<file path="src/rtl/wall_pixel_fetch.sv">
// Address stage for the wall sprite ROM: maps VGA pixel coordinates to a ROM
// read address, then registers the returned palette index two cycles later.
module wall_pixel_fetch #(
  parameter int H_ACTIVE   = 640,
  parameter int WALL_W     = 10,
  parameter int TILE_H     = 10,
  parameter int RIGHT_BASE = 629,
  parameter int BLANK_ADDR = 320,
  localparam int ROW_W     = $clog2(TILE_H)
) (
  input  logic             Clk,
  input  logic             Reset_n,
  input  logic             frame_start,
  input  logic             pix_en,
  input  logic [9:0]       DrawX,
  input  logic [9:0]       DrawY,
  input  logic [3:0]       rom_data,
  output logic [18:0]      rom_addr,
  output logic [3:0]       wall_idx,
  output logic             wall_hit,
  output logic             pix_valid,
  output logic [9:0]       DrawX_out,
  output logic [9:0]       DrawY_out,
  output logic [0:0]       dbg_state,
  output logic [ROW_W-1:0] dbg_trow
);

  typedef enum logic [0:0] {WAIT_FRAME = 1'b0, RUN = 1'b1} state_t;

  state_t             state_q, state_d;
  logic [ROW_W-1:0]   trow_q, trow_d;
  logic [18:0]        rom_addr_q, rom_addr_d;
  logic               s1_hit_q, s1_hit_d;
  logic               s1_valid_q, s1_valid_d;
  logic [9:0]         s1_x_q, s1_x_d, s1_y_q, s1_y_d;
  logic [3:0]         wall_idx_q, wall_idx_d;
  logic               wall_hit_q, wall_hit_d;
  logic               pix_valid_q, pix_valid_d;
  logic [9:0]         x_out_q, x_out_d, y_out_q, y_out_d;

  logic               in_run;
  logic               eol;
  logic [ROW_W-1:0]   eff_row;
  logic [18:0]        row_base;
  logic [18:0]        x19;

  always_comb begin
    state_d = state_q;
    if (frame_start) state_d = RUN;

    // The frame_start cycle itself counts as RUN so pixel (0,0) is fetched.
    in_run  = (state_q == RUN) || frame_start;
    eff_row = frame_start ? '0 : trow_q;
    eol     = pix_en && (DrawX == 10'(H_ACTIVE - 1));

    trow_d = trow_q;
    if (frame_start)
      trow_d = eol ? ROW_W'(1) : '0;
    else if (eol)
      trow_d = (eff_row == ROW_W'(TILE_H - 1)) ? '0 : eff_row + ROW_W'(1);

    row_base   = 19'(eff_row) * 19'(WALL_W);
    x19        = 19'(DrawX);
    rom_addr_d = 19'(BLANK_ADDR);
    s1_hit_d   = 1'b0;
    if (in_run && pix_en) begin
      if (x19 < 19'(WALL_W)) begin
        rom_addr_d = row_base + x19;
        s1_hit_d   = 1'b1;
      end else if (x19 >= 19'(H_ACTIVE - WALL_W)) begin
        rom_addr_d = 19'(RIGHT_BASE) + row_base + (x19 - 19'(H_ACTIVE - WALL_W));
        s1_hit_d   = 1'b1;
      end
    end
    s1_valid_d = pix_en && in_run;
    s1_x_d     = DrawX;
    s1_y_d     = DrawY;

    // rom_data is the combinational read of rom_addr_q, i.e. of stage 1.
    wall_idx_d  = s1_hit_q ? rom_data : 4'd0;
    wall_hit_d  = s1_hit_q;
    pix_valid_d = s1_valid_q;
    x_out_d     = s1_x_q;
    y_out_d     = s1_y_q;
  end

  always_ff @(posedge Clk) begin
    if (!Reset_n) begin
      state_q     <= WAIT_FRAME;
      trow_q      <= '0;
      rom_addr_q  <= 19'(BLANK_ADDR);
      s1_hit_q    <= 1'b0;
      s1_valid_q  <= 1'b0;
      s1_x_q      <= '0;
      s1_y_q      <= '0;
      wall_idx_q  <= '0;
      wall_hit_q  <= 1'b0;
      pix_valid_q <= 1'b0;
      x_out_q     <= '0;
      y_out_q     <= '0;
    end else begin
      state_q     <= state_d;
      trow_q      <= trow_d;
      rom_addr_q  <= rom_addr_d;
      s1_hit_q    <= s1_hit_d;
      s1_valid_q  <= s1_valid_d;
      s1_x_q      <= s1_x_d;
      s1_y_q      <= s1_y_d;
      wall_idx_q  <= wall_idx_d;
      wall_hit_q  <= wall_hit_d;
      pix_valid_q <= pix_valid_d;
      x_out_q     <= x_out_d;
      y_out_q     <= y_out_d;
    end
  end

  assign rom_addr  = rom_addr_q;
  assign wall_idx  = wall_idx_q;
  assign wall_hit  = wall_hit_q;
  assign pix_valid = pix_valid_q;
  assign DrawX_out = x_out_q;
  assign DrawY_out = y_out_q;
  assign dbg_state = state_q;
  assign dbg_trow  = trow_q;

endmodule

</file>
<file path="config.mk">
export PLATFORM = asap7
export DESIGN_NAME = wall_pixel_fetch
export DESIGN_NICKNAME = d
export VERILOG_FILES = /design/src/rtl/wall_pixel_fetch.sv
export SDC_FILE = /design/constraint.sdc
export NUM_CORES = 1
export LEC_CHECK = 0
export BUFFER_PORTS_ARGS = -buffer_cell BUFx4_ASAP7_75t_R
export CORE_MARGIN = 1
export CORE_UTILIZATION = 55
export CORNER = BC
export CTS_CLUSTER_DIAMETER = 8
export DETAILED_ROUTE_END_ITERATION = 8
export GPL_TIMING_DRIVEN = 0
export PLACE_DENSITY = 0.89
export SLEW_MARGIN = 20
export SYNTH_ARGS = -nofsm -noshare
export SYNTH_HDL_FRONTEND = slang
export SYNTH_SLANG_ARGS = --single-unit
</file>
<file path="constraint.sdc">
# times in ps, capacitances in fF
create_clock -name Clk -period 405 [get_ports Clk]
set_input_delay 81 -clock Clk [delete_from_list [all_inputs] [get_ports Clk]]
set_output_delay 81 -clock Clk [all_outputs]
set_load 10 [all_outputs]
</file>
==> run metrics, run 1 <==
status finished clean; relative contribution of sequential cells to total power between 40% and 50%; IO Port Bufs 76; Die Footprint 127 sq um; Final Cycle Share 85.3%; switching power 153 uW; Crit path arrival time 382 ps; routed via count 3152; GR Overflow Total 0; DR DRC count 0; Final Slew Violations 0; M2 wire length between 200 and 300 um; CP endpoint rom_addr[10]$_SDFF_PN0_; DP Cell Count 532; die width 11.3 um; 1st-pass router iterations 4; worst reg-to-reg setup slack approximately 59 ps; startpoint types flip-flop; Synth area leaders DFFHQNx1, AND2x2, INVx1; Critical Path Fanout Max 10; M3 wire len around 380 um; clock root cell BUFx2; worst setup margin 59.4 ps; worst slew pin tran around 73 ps; pwr dens 8960 nW/um^2; Max clock buf depth 2; Post-CTS Resized 0; Relative slew margins 77.1%; gr usage total under 10%; Placeable Area 84.8 sq um; Initial Util between 50% and 60%; RR Startpoint dbg_trow[0]$_SDFFE_PN0P_; pre-CTS WS 21.4 ps; CTS Buf Count 9; Final Core Density slightly below 70%; leakage 0.0414 uW; clk_skew 3.47 ps; Clock power frac approximately 33%; Syn Nets ~420; endpoints failing setup 0; max cap viols 0; IO Pins 78; internal power around 370 uW; Post-Syn Instances about 390; number of antenna repair diodes 0; Net Sw Frac a little under 30%; WL/cell 1.43 um; vias in the first global route just under 3000; # H-tree levels 3; syn avg cell area between 0.1 and 0.15 sq um; largest net degree at the start of global routing 13; CP Capture Type flip-flop; Clock Sink Count 65; Reg clk slew, reported paths 26 ps; fraction of layout cells with a size suffix above 1 a little under 50%; Layout area overhead 24.0%; starting DRC count in detailed routing a little under 100; cell taking the most area after synthesis DFFHQNx1; top cell type's share of synthesized area 40.0%; CTS tree done; HP Start s1_y_q[3]$_SDFF_PN0_; fmax 2890 MHz; Yosys reg bits 65; Reg-to-Reg End rom_addr[10]$_SDFF_PN0_; Fin Hold WS just under 40 ps; post-CTS setup repair buffer count 0; routability cong. 0.528; endpoints failing hold 0; Finished Layout Cells 548; Seq/Total Area, Yosys around two fifths; VDD IR-drop max 2.76 mV; # rows 34; cell area after synthesis ~47 sq um; hold_buf cts 0; setup TNS 0 ps; CP required 442 ps; r2r worst-path depth 11; Hold Crit Class flip-flop to flip-flop; post-DP HPWL about 650 um; first-pass GRT wire length between 1 and 1.5 mm; Skew-Pair Late Insertion Delay 45 ps; WS Path Type flip-flop to flip-flop; Max Used Layer M5; minimum clock period 346 ps; M4 wire len a little over 80 um; Comb power frac about a fifth; final net count around 500; post-synthesis cell type count 36; Final ANT Viol Nets 0; Routed WL 785 um; RSZ-0062 raised after global routing false; Die Y 11.3 um; drt via density 5.75; total number of yosys warnings 1; Critical Path Start dbg_trow[0]$_SDFFE_PN0P_
placed cells by master, fill, tap and decap left out, drive strengths merged:
master,instances
MAJ,6
OAI22,3
AOI21,3
AO32,5
AND4,4
OA211,10
OA21,12
OAI21,1
OR4,5
NOR2,15
OR2,7
TIELO,1
AND3,13
AO22,4
AOI211,2
XOR2,6
BUF,113
FA,5
INV,90
OR3,8
AO21,20
AND2,56
OR5,1
NAND2,9
DFFHQN,65
AND5,1
XNOR2,15
worst max-delay path: stages, from the launching register on:
cell      delay (ps)
DFFHQNx1          53
BUFx2             30
XOR2x2            29
AND2x2            17
XNOR2x2           28
FAx1              39
FAx1              31
MAJx2             27
MAJx2             20
OR3x1             19
OA211x2           30
NOR2x1             9
power by group through the flow:
stage / clock network [uW] / logic, uW / registers (uW)
2_1_floorplan: 0 / 77.7 / 260
3_3_place_gp: 0 / 104 / 260
3_5_place_dp: 0 / 105 / 260
4_1_cts: 173 / 105 / 251
5_1_grt: 180 / 109 / 251
6_report: 171 / 105 / 251
how the worst min path moves through the flow:
stage	to	slack [ps]	cells after the start
final	DrawY_out[3]$_SDFF_PN0_	40	2
after global routing	DrawY_out[9]$_SDFF_PN0_	40	2
after CTS	DrawY_out[9]$_SDFF_PN0_	39	2
after detailed placement	DrawX_out[1]$_SDFF_PN0_	42	2
after global placement	pix_valid$_SDFF_PN0_	41	2
after floorplan	DrawX_out[0]$_SDFF_PN0_	41	2
routing by layer:
layer | up-vias | GRT usage [%]
M2 | 1569 | 16.5
M5 | 0 | 3.85
M1 | 1358 | -
M6 | 0 | 0
M4 | 46 | 2.68
M3 | 179 | 16.0
M7 | - | 0
kinds of logic after synthesis:
group,count (synthesis),synth area share (%)
other cells,1,0.0923
fa+ha+maj,11,3.81
xor+xnor,21,7.11
simple gates,119,22.5
buf+inv,111,12.7
flops,65,40.0
compound gates,60,13.7
metrics by stage:
step	area [sq um]	total power [uW]
after floorplan	47.4	337
after global placement	57.1	364
after detailed placement	57.1	365
after CTS	58.8	528
after global routing	58.8	540
final	58.8	527
layout make-up:
type	instances	area (sq um)
well taps	68	1.98
tie cells	1	0.0437
clock inverters	5	0.423
flip-flops and latches	65	19.0
plain buffers	26	2.22
fillers	438	26.0
multi-input cells	211	22.4
inverters	85	3.82
repair buffers	76	7.76
clock buffers	11	1.21
cells in the mapped netlist:
cell type and instances:
INVx2 2, INVx3 1, XOR2x2 6, OR3x1 8
BUFx2 20, AO21x2 1, OAI21x1 1, TIELOx1 1
DFFHQNx1 65, INVx4 1, BUFx6f 3, AOI211x1 2
AND2x2 55, OR4x1 5, OR5x1 1, OR2x2 7
INVx1 81, OA211x2 10, OA21x2 12, NAND2x1 9
BUFx3 1, AOI21x1 3, FAx1 5, AND2x4 1
AND5x1 1, AO21x1 19, OAI22x1 3, AND4x1 4
AO32x1 5, BUFx4f 2, AND3x1 12, AO22x1 4
MAJx2 6, XNOR2x2 15, NOR2x1 15, AND3x2 1
state kept, by name, indices dropped and copies added, names as in the netlist:
name,cells
s1_hit_q,1
dbg_trow,4
rom_addr,12
DrawY_out,10
pix_valid,1
pix_valid_d,1
s1_y_q,10
dbg_state,1
wall_idx,4
wall_hit,1
DrawX_out,10
s1_x_q,10
(Power assumes the default switching activity.)
==> inputs of run 2 (changes only) <==
==> constraint.sdc (replaced) <==
# times in ps, capacitances in fF
create_clock -name Clk -period 405 [get_ports Clk]
set_input_delay 20.25 -clock Clk [delete_from_list [all_inputs] [get_ports Clk]]
set_output_delay 20.25 -clock Clk [all_outputs]
set_load 10 [all_outputs]
==> run 2 against run 1 <==
Net effect: first-iteration DRC count shrank 20%; sequential share of layout area shrank 1.5 points; via count grew 8.2%; combinational power grew 8%; flip-flop and latch count is the same; global-route usage grew 0.48 points; highest routed layer unchanged.
==> run metrics, run 2 (same netlist as run 1, synthesis figures left out) <==
status finished clean; WS Path Type flip-flop to flip-flop; drt via density 5.82 (+1.2%); pwr dens 8700 nW/um^2 (-2.9%); Post-CTS Resized 0 (unchanged); WL/cell 1.47 um (+2.4%); die width 11.3 um (unchanged); routability cong. 0.528 (unchanged); commonest non-fill, non-tap cell in the layout INVx1; Crit path arrival time 381 ps (about the same); Routed WL 860 um (+9.6%); clk_skew 3.54 ps (+0.0694 ps); largest net degree at the start of global routing 13 (unchanged); # H-tree levels 3 (unchanged); setup TNS 0 ps (unchanged); Final Slew Violations 0 (unchanged); VDD IR-drop max 2.76 mV (+0.23%); Final ANT Viol Nets 0 (unchanged); clock root cell BUFx2; starting DRC count in detailed routing 78 (-20%); Skew-Pair Late Insertion Delay 46 ps (about the same); leakage 0.0431 uW (+4.0%); DR DRC count 0 (unchanged); first-pass GRT wire length 1.37 mm (+5.4%); CTS tree done; gr usage total 8.46% (+0.48 points); Layout area overhead 29.8%; Total Power 536 uW (+1.7%); Relative slew margins 77.1% (about the same); Clock Sink Count 65 (unchanged); fmax 2900 MHz (+0.27%); Final Cycle Share 85.1% (-0.23 points); GR Overflow Total 0 (unchanged); IO Port Bufs 76 (unchanged); final net count 546 (+7.5%); startpoint types flip-flop; fraction of layout cells with a size suffix above 1 52.9% (+3.7 points); CP Capture Type flip-flop; Reg clk slew, reported paths 26 ps (about the same); endpoints failing hold 0 (unchanged); hold_buf cts 27 (+27); # rows 34 (unchanged); fillers 417 (-4.8%); CP required 441 ps (about the same); Finished Layout Cells 586 (+6.9%); Hold Crit Class input port to flip-flop; Die Footprint 127 sq um (unchanged); max cap viols 0 (unchanged); endpoints failing setup 0 (unchanged); worst slew pin tran 73.2 ps (-0.0412 ps); routed via count 3410 (+8.2%); most frequent cells in the layout INVx1, BUFx4, BUFx2; number of flip-flops in the largest register 12 (unchanged); minimum clock period 345 ps (-0.944 ps); number of antenna repair diodes 0 (unchanged); DP Cell Count 532 (unchanged); post-DP HPWL 648 um (unchanged); Die Y 11.3 um (unchanged); 1st-pass router iterations 3 (-1); CTS Buf Count 9 (unchanged); Placeable Area 84.8 sq um (unchanged); vias in the first global route 3140 (+5.8%); RSZ-0062 raised after global routing false; Critical Path Fanout Max 10 (unchanged); IO Pins 78 (unchanged); Initial Util 55.9% (unchanged); post-CTS setup repair buffer count 0 (unchanged); Max clock buf depth 2 (unchanged)
## run 2: worst paths after layout
path / from / end / slack, ps / cells after the start
worst min register to register: s1_y_q[9]$_SDFF_PN0_ / DrawY_out[9]$_SDFF_PN0_ / 39 / 2
worst max-delay path: dbg_trow[0]$_SDFFE_PN0P_ / rom_addr[10]$_SDFF_PN0_ / 60 / 11
worst min-delay path: DrawX[8] / s1_x_q[8]$_SDFF_PN0_ / 4 / 3
worst max register to register: dbg_trow[0]$_SDFFE_PN0P_ / rom_addr[10]$_SDFF_PN0_ / 60 / 11
## run 2: per-stage QoR
stage	hold slack [ps]	util, %	setup WS [ps]	cell area (sq um)
floorplan	20.8	-	77.2	47.4
global placement	38.6	67.4	64.3	57.1
detailed placement	38.7	67.4	63.2	57.1
CTS	0.220	71.7	60.8	60.7
global route	1.18	72.6	50.5	61.5
finish	4.09	72.6	60.3	61.5
## run 2: power by group
| part | leakage, uW | total, uW | switching, uW | internal, uW |
|---|---|---|---|---|
| clock | 0.00124 | 171 | 94.8 | 76.5 |
| combinational | 0.0314 | 113 | 58.6 | 54.8 |
| sequential | 0.0105 | 251 | 2.63 | 248 |
| total | 0.0431 | 536 | 156 | 379 |
## run 2: layout make-up
cell class	instances	area [sq um]	area share [%]
repair buffers	114	10.5	17.1
inverters	85	3.82	6.21
clock buffers	11	1.21	1.97
clock inverters	5	0.423	0.687
flip-flops and latches	65	19.0	30.8
well taps	68	1.98	3.22
plain buffers	26	2.22	3.60
multi-input cells	211	22.4	36.3
tie cells	1	0.0437	0.0711
## run 2: layer usage
| layer | part of all wire (%) | routed length, um | vias to the layer above | global-route usage, % |
|---|---|---|---|---|
| M3 | 51 | 442 | 225 | 17.8 |
| M1 | - | - | 1434 | - |
| M5 | 4.2 | 36 | 0 | 3.49 |
| M2 | 34 | 290 | 1705 | 17.3 |
| M7 | 0 | 0 | - | 0 |
| M4 | 11 | 91 | 46 | 2.45 |
| M6 | 0 | 0 | 0 | 0 |
## run 2: worst max-delay path: stages (launching register included)
cell	delay (ps)
DFFHQNx1	53
BUFx2	30
XOR2x2	29
AND2x2	17
XNOR2x2	28
FAx1	39
FAx1	31
MAJx2	27
MAJx2	20
OR3x1	19
OA211x2	30
NOR2x1	9
==> inputs of run 3 (changes only) <==
--- a/config.mk
+++ b/config.mk
@@ -5,10 +5,13 @@
 export SDC_FILE = /design/constraint.sdc
 export NUM_CORES = 1
 export LEC_CHECK = 0
+export ABC_AREA = 1
 export BUFFER_PORTS_ARGS = -buffer_cell BUFx4_ASAP7_75t_R
+export CAP_MARGIN = 20
 export CORE_MARGIN = 1
 export CORE_UTILIZATION = 55
 export CORNER = BC
+export CTS_BUF_LIST = BUFx16f_ASAP7_75t_R
 export CTS_CLUSTER_DIAMETER = 8
 export DETAILED_ROUTE_END_ITERATION = 8
 export GPL_TIMING_DRIVEN = 0
==> run 3 against run 2 <==
Net effect: synthesized cell count down 6.2%; register-to-register slack better by 51 ps; clock power up 94%; maximum frequency up 17%; sequential power up 2%; core utilization up 0.93 points; worst hold slack worse by 3.3 ps; final cell count down 10%; sequential share of layout area up 0.90 points.
==> run metrics, run 3 <==
Layout area overhead 28.6%; total number of yosys warnings 1 (unchanged); DR DRC count 0 (unchanged); Max clock buf depth 2 (unchanged); fillers 368 (-12%); CP required 430 ps (-12 ps); RR Startpoint dbg_trow[0]$_SDFFE_PN0P_; max cap viols 0 (unchanged); post-DP HPWL 638 um (-1.5%); Placeable Area 81.3 sq um (-4.1%); clk_skew 2.39 ps (-1.15 ps); status finished clean; number of flip-flops in the largest register 12 (unchanged); internal power 514 uW (+36%); post-CTS setup repair buffer count 0 (unchanged); cell taking the most area after synthesis DFFHQNx1; Net Sw Frac 27.3% (-1.9 points); commonest non-fill, non-tap cell in the layout INVx1; worst slew pin tran 68.9 ps (-4.29 ps); Die Y 11.2 um (-0.79%); endpoints failing hold 0 (unchanged); vias in the first global route 2965 (-5.6%); most frequent cells in the layout INVx1, BUFx4, DFFHQNx1; CP Capture Type flip-flop; Routed WL 799 um (-7.1%); most frequent cell after synthesis INVx1; syn avg cell area 0.128 sq um (+4.6%); relative contribution of sequential cells to total power 36.2% (-11 points); Reg clk slew, reported paths 9 ps (-17 ps); Top FF cell, synth DFFHQNx1; clock root cell BUFx16f; Post-Syn Instances 364 (-6.2%); routed via count 2982 (-13%); die width 11.2 um (-0.79%); GR Overflow Total 0 (unchanged); WS Path Type flip-flop to flip-flop; WL/cell 1.52 um (+3.7%); startpoint types flip-flop; 1st-pass router iterations 3 (unchanged); # rows 33 (-2.9%); Crit path arrival time 319 ps (-63 ps); Final Cycle Share 72.5% (-13 points); Clock power frac 47.0% (+15 points); switching power 193 uW (+24%); Synth area leaders DFFHQNx1, NOR2x1, INVx1; starting DRC count in detailed routing 47 (-40%); drt via density 5.68 (-2.4%); Syn Nets 397 (-5.7%); Final ANT Viol Nets 0 (unchanged); FFs w/ async S/R, synth 0% (unchanged); Critical Path Fanout Max 6 (-4); setup TNS 0 ps (unchanged); Critical Path Start dbg_trow[0]$_SDFFE_PN0P_; Skew-Pair Late Insertion Delay 37 ps (-9 ps); first-pass GRT wire length 1.30 mm (-5.7%); endpoints failing setup 0 (unchanged); post-synthesis cell type count 37 (+2.8%); Yosys reg bits 65 (unchanged); IO Pins 78 (unchanged); Final Slew Violations 0 (unchanged); leakage 0.0404 uW (-6.2%); pwr dens 11800 nW/um^2 (+36%); CTS Buf Count 9 (unchanged); Relative slew margins 78.5% (+1.3 points); fmax 3400 MHz (+17%); VDD IR-drop max 3.98 mV (+44%); final net count 487 (-11%); RSZ-0062 raised after global routing false; CTS tree done; HP Start DrawY[3]; Comb power frac 16.8% (-4.4 points); number of antenna repair diodes 0 (unchanged); Total Power 707 uW (+32%); synth cell count leaders INVx1, DFFHQNx1, NOR2x1; gr usage total 8.27% (-0.18 points); Clock Sink Count 65 (unchanged); top cell type's share of synthesized area 40.8% (+0.78 points); Seq/Total Area, Yosys 40.8% (+0.78 points); Die Footprint 125 sq um (-1.6%); # H-tree levels 3 (unchanged); largest net degree at the start of global routing 13 (unchanged); Initial Util 57.2% (+1.3 points); cell area after synthesis 46.5 sq um (-1.9%); IO Port Bufs 74 (-2.6%); routability cong. 0.560 (+6.0%); fraction of layout cells with a size suffix above 1 41.6% (-11 points); Hold Crit Class input port to flip-flop; minimum clock period 294 ps (-50.9 ps)
==> run 3: area by class of cell <==
| cell class | count | area (sq um) | area share [%] |
|---|---|---|---|
| plain buffers | 15 | 1.43 | 2.39 |
| clock buffers | 9 | 2.89 | 4.83 |
| clock inverters | 7 | 0.569 | 0.951 |
| inverters | 82 | 3.75 | 6.27 |
| multi-input cells | 201 | 22.3 | 37.3 |
| flip-flops and latches | 65 | 19.0 | 31.7 |
| well taps | 66 | 1.92 | 3.22 |
| tie cells | 1 | 0.0437 | 0.0732 |
| repair buffers | 79 | 7.92 | 13.2 |
==> run 3: final timing paths <==
check	end	slack [ps]	cells past startpoint
worst max-delay path	rom_addr[7]$_SDFF_PN0_	111	11
worst min-delay path	s1_y_q[3]$_SDFF_PN0_	0.8	2
worst max register to register	rom_addr[7]$_SDFF_PN0_	111	11
worst min register to register	DrawY_out[4]$_SDFF_PN0_	32	1
==> run 3: logic make-up (layout without fill, tap and decap cells) <==
group,count (synthesis),count (layout),share of synthesized area (%)
XOR/XNOR,19,19,6.68
other,1,1,0.0941
AND/OR/NAND/NOR,124,124,26.2
adder cells (fa/ha/maj),10,10,3.61
AO/OA/AOI/OAI,48,48,11.5
flip-flops,65,65,40.8
buffers and inverters,97,192,11.1
==> run 3: power by group through the flow <==
stage	Sequential, uW	Clock (uW)	Combinational (uW)
after floorplan	261	0	90.2
after global placement	261	0	116
after detailed placement	261	0	118
after CTS	256	333	119
after global routing	256	341	123
final	256	332	119
==> run 3: metrics by stage <==
stage / util (%) / instances / setup slack [ps] / hold slack (ps) / instance area, sq um
after floorplan: - / 364 / 126 / 20.8 / 46.5
after global placement: 68.8 / 504 / 115 / 32.9 / 56.0
after detailed placement: 68.8 / 504 / 113 / 33.1 / 56.0
after CTS: 73.4 / 523 / 113 / 0.350 / 59.6
after global routing: 73.5 / 525 / 98.7 / 0.184 / 59.8
final: 73.5 / 525 / 111 / 0.813 / 59.8
==> run 3: timing repair <==
item                                    4_1_cts  5_1_grt
resized for setup                             0        0
endpoints found under the hold margin         3        2
endpoints found under the setup margin        0        0
hold buffers                                  3        2
==> run 3: critical path: stages (launching register included) <==
cell and delay (ps):
DFFHQNx1 52, NOR2x2 26, INVx1 18, MAJx2 25, MAJx2 21, FAx1 36
FAx1 24, INVx1 22, AO21x1 19, AOI21x1 10, AND2x2 18, OAI21x1 9
==> run 3: per-layer routing <==
metal / routed length, um / up-vias / global-route usage, %
M1: - / 1242 / -
M5: 44 / 0 / 4.05
M4: 80 / 56 / 2.79
M7: 0 / - / 0
M3: 403 / 170 / 17.5
M6: 0 / 0 / 0
M2: 270 / 1514 / 16.0
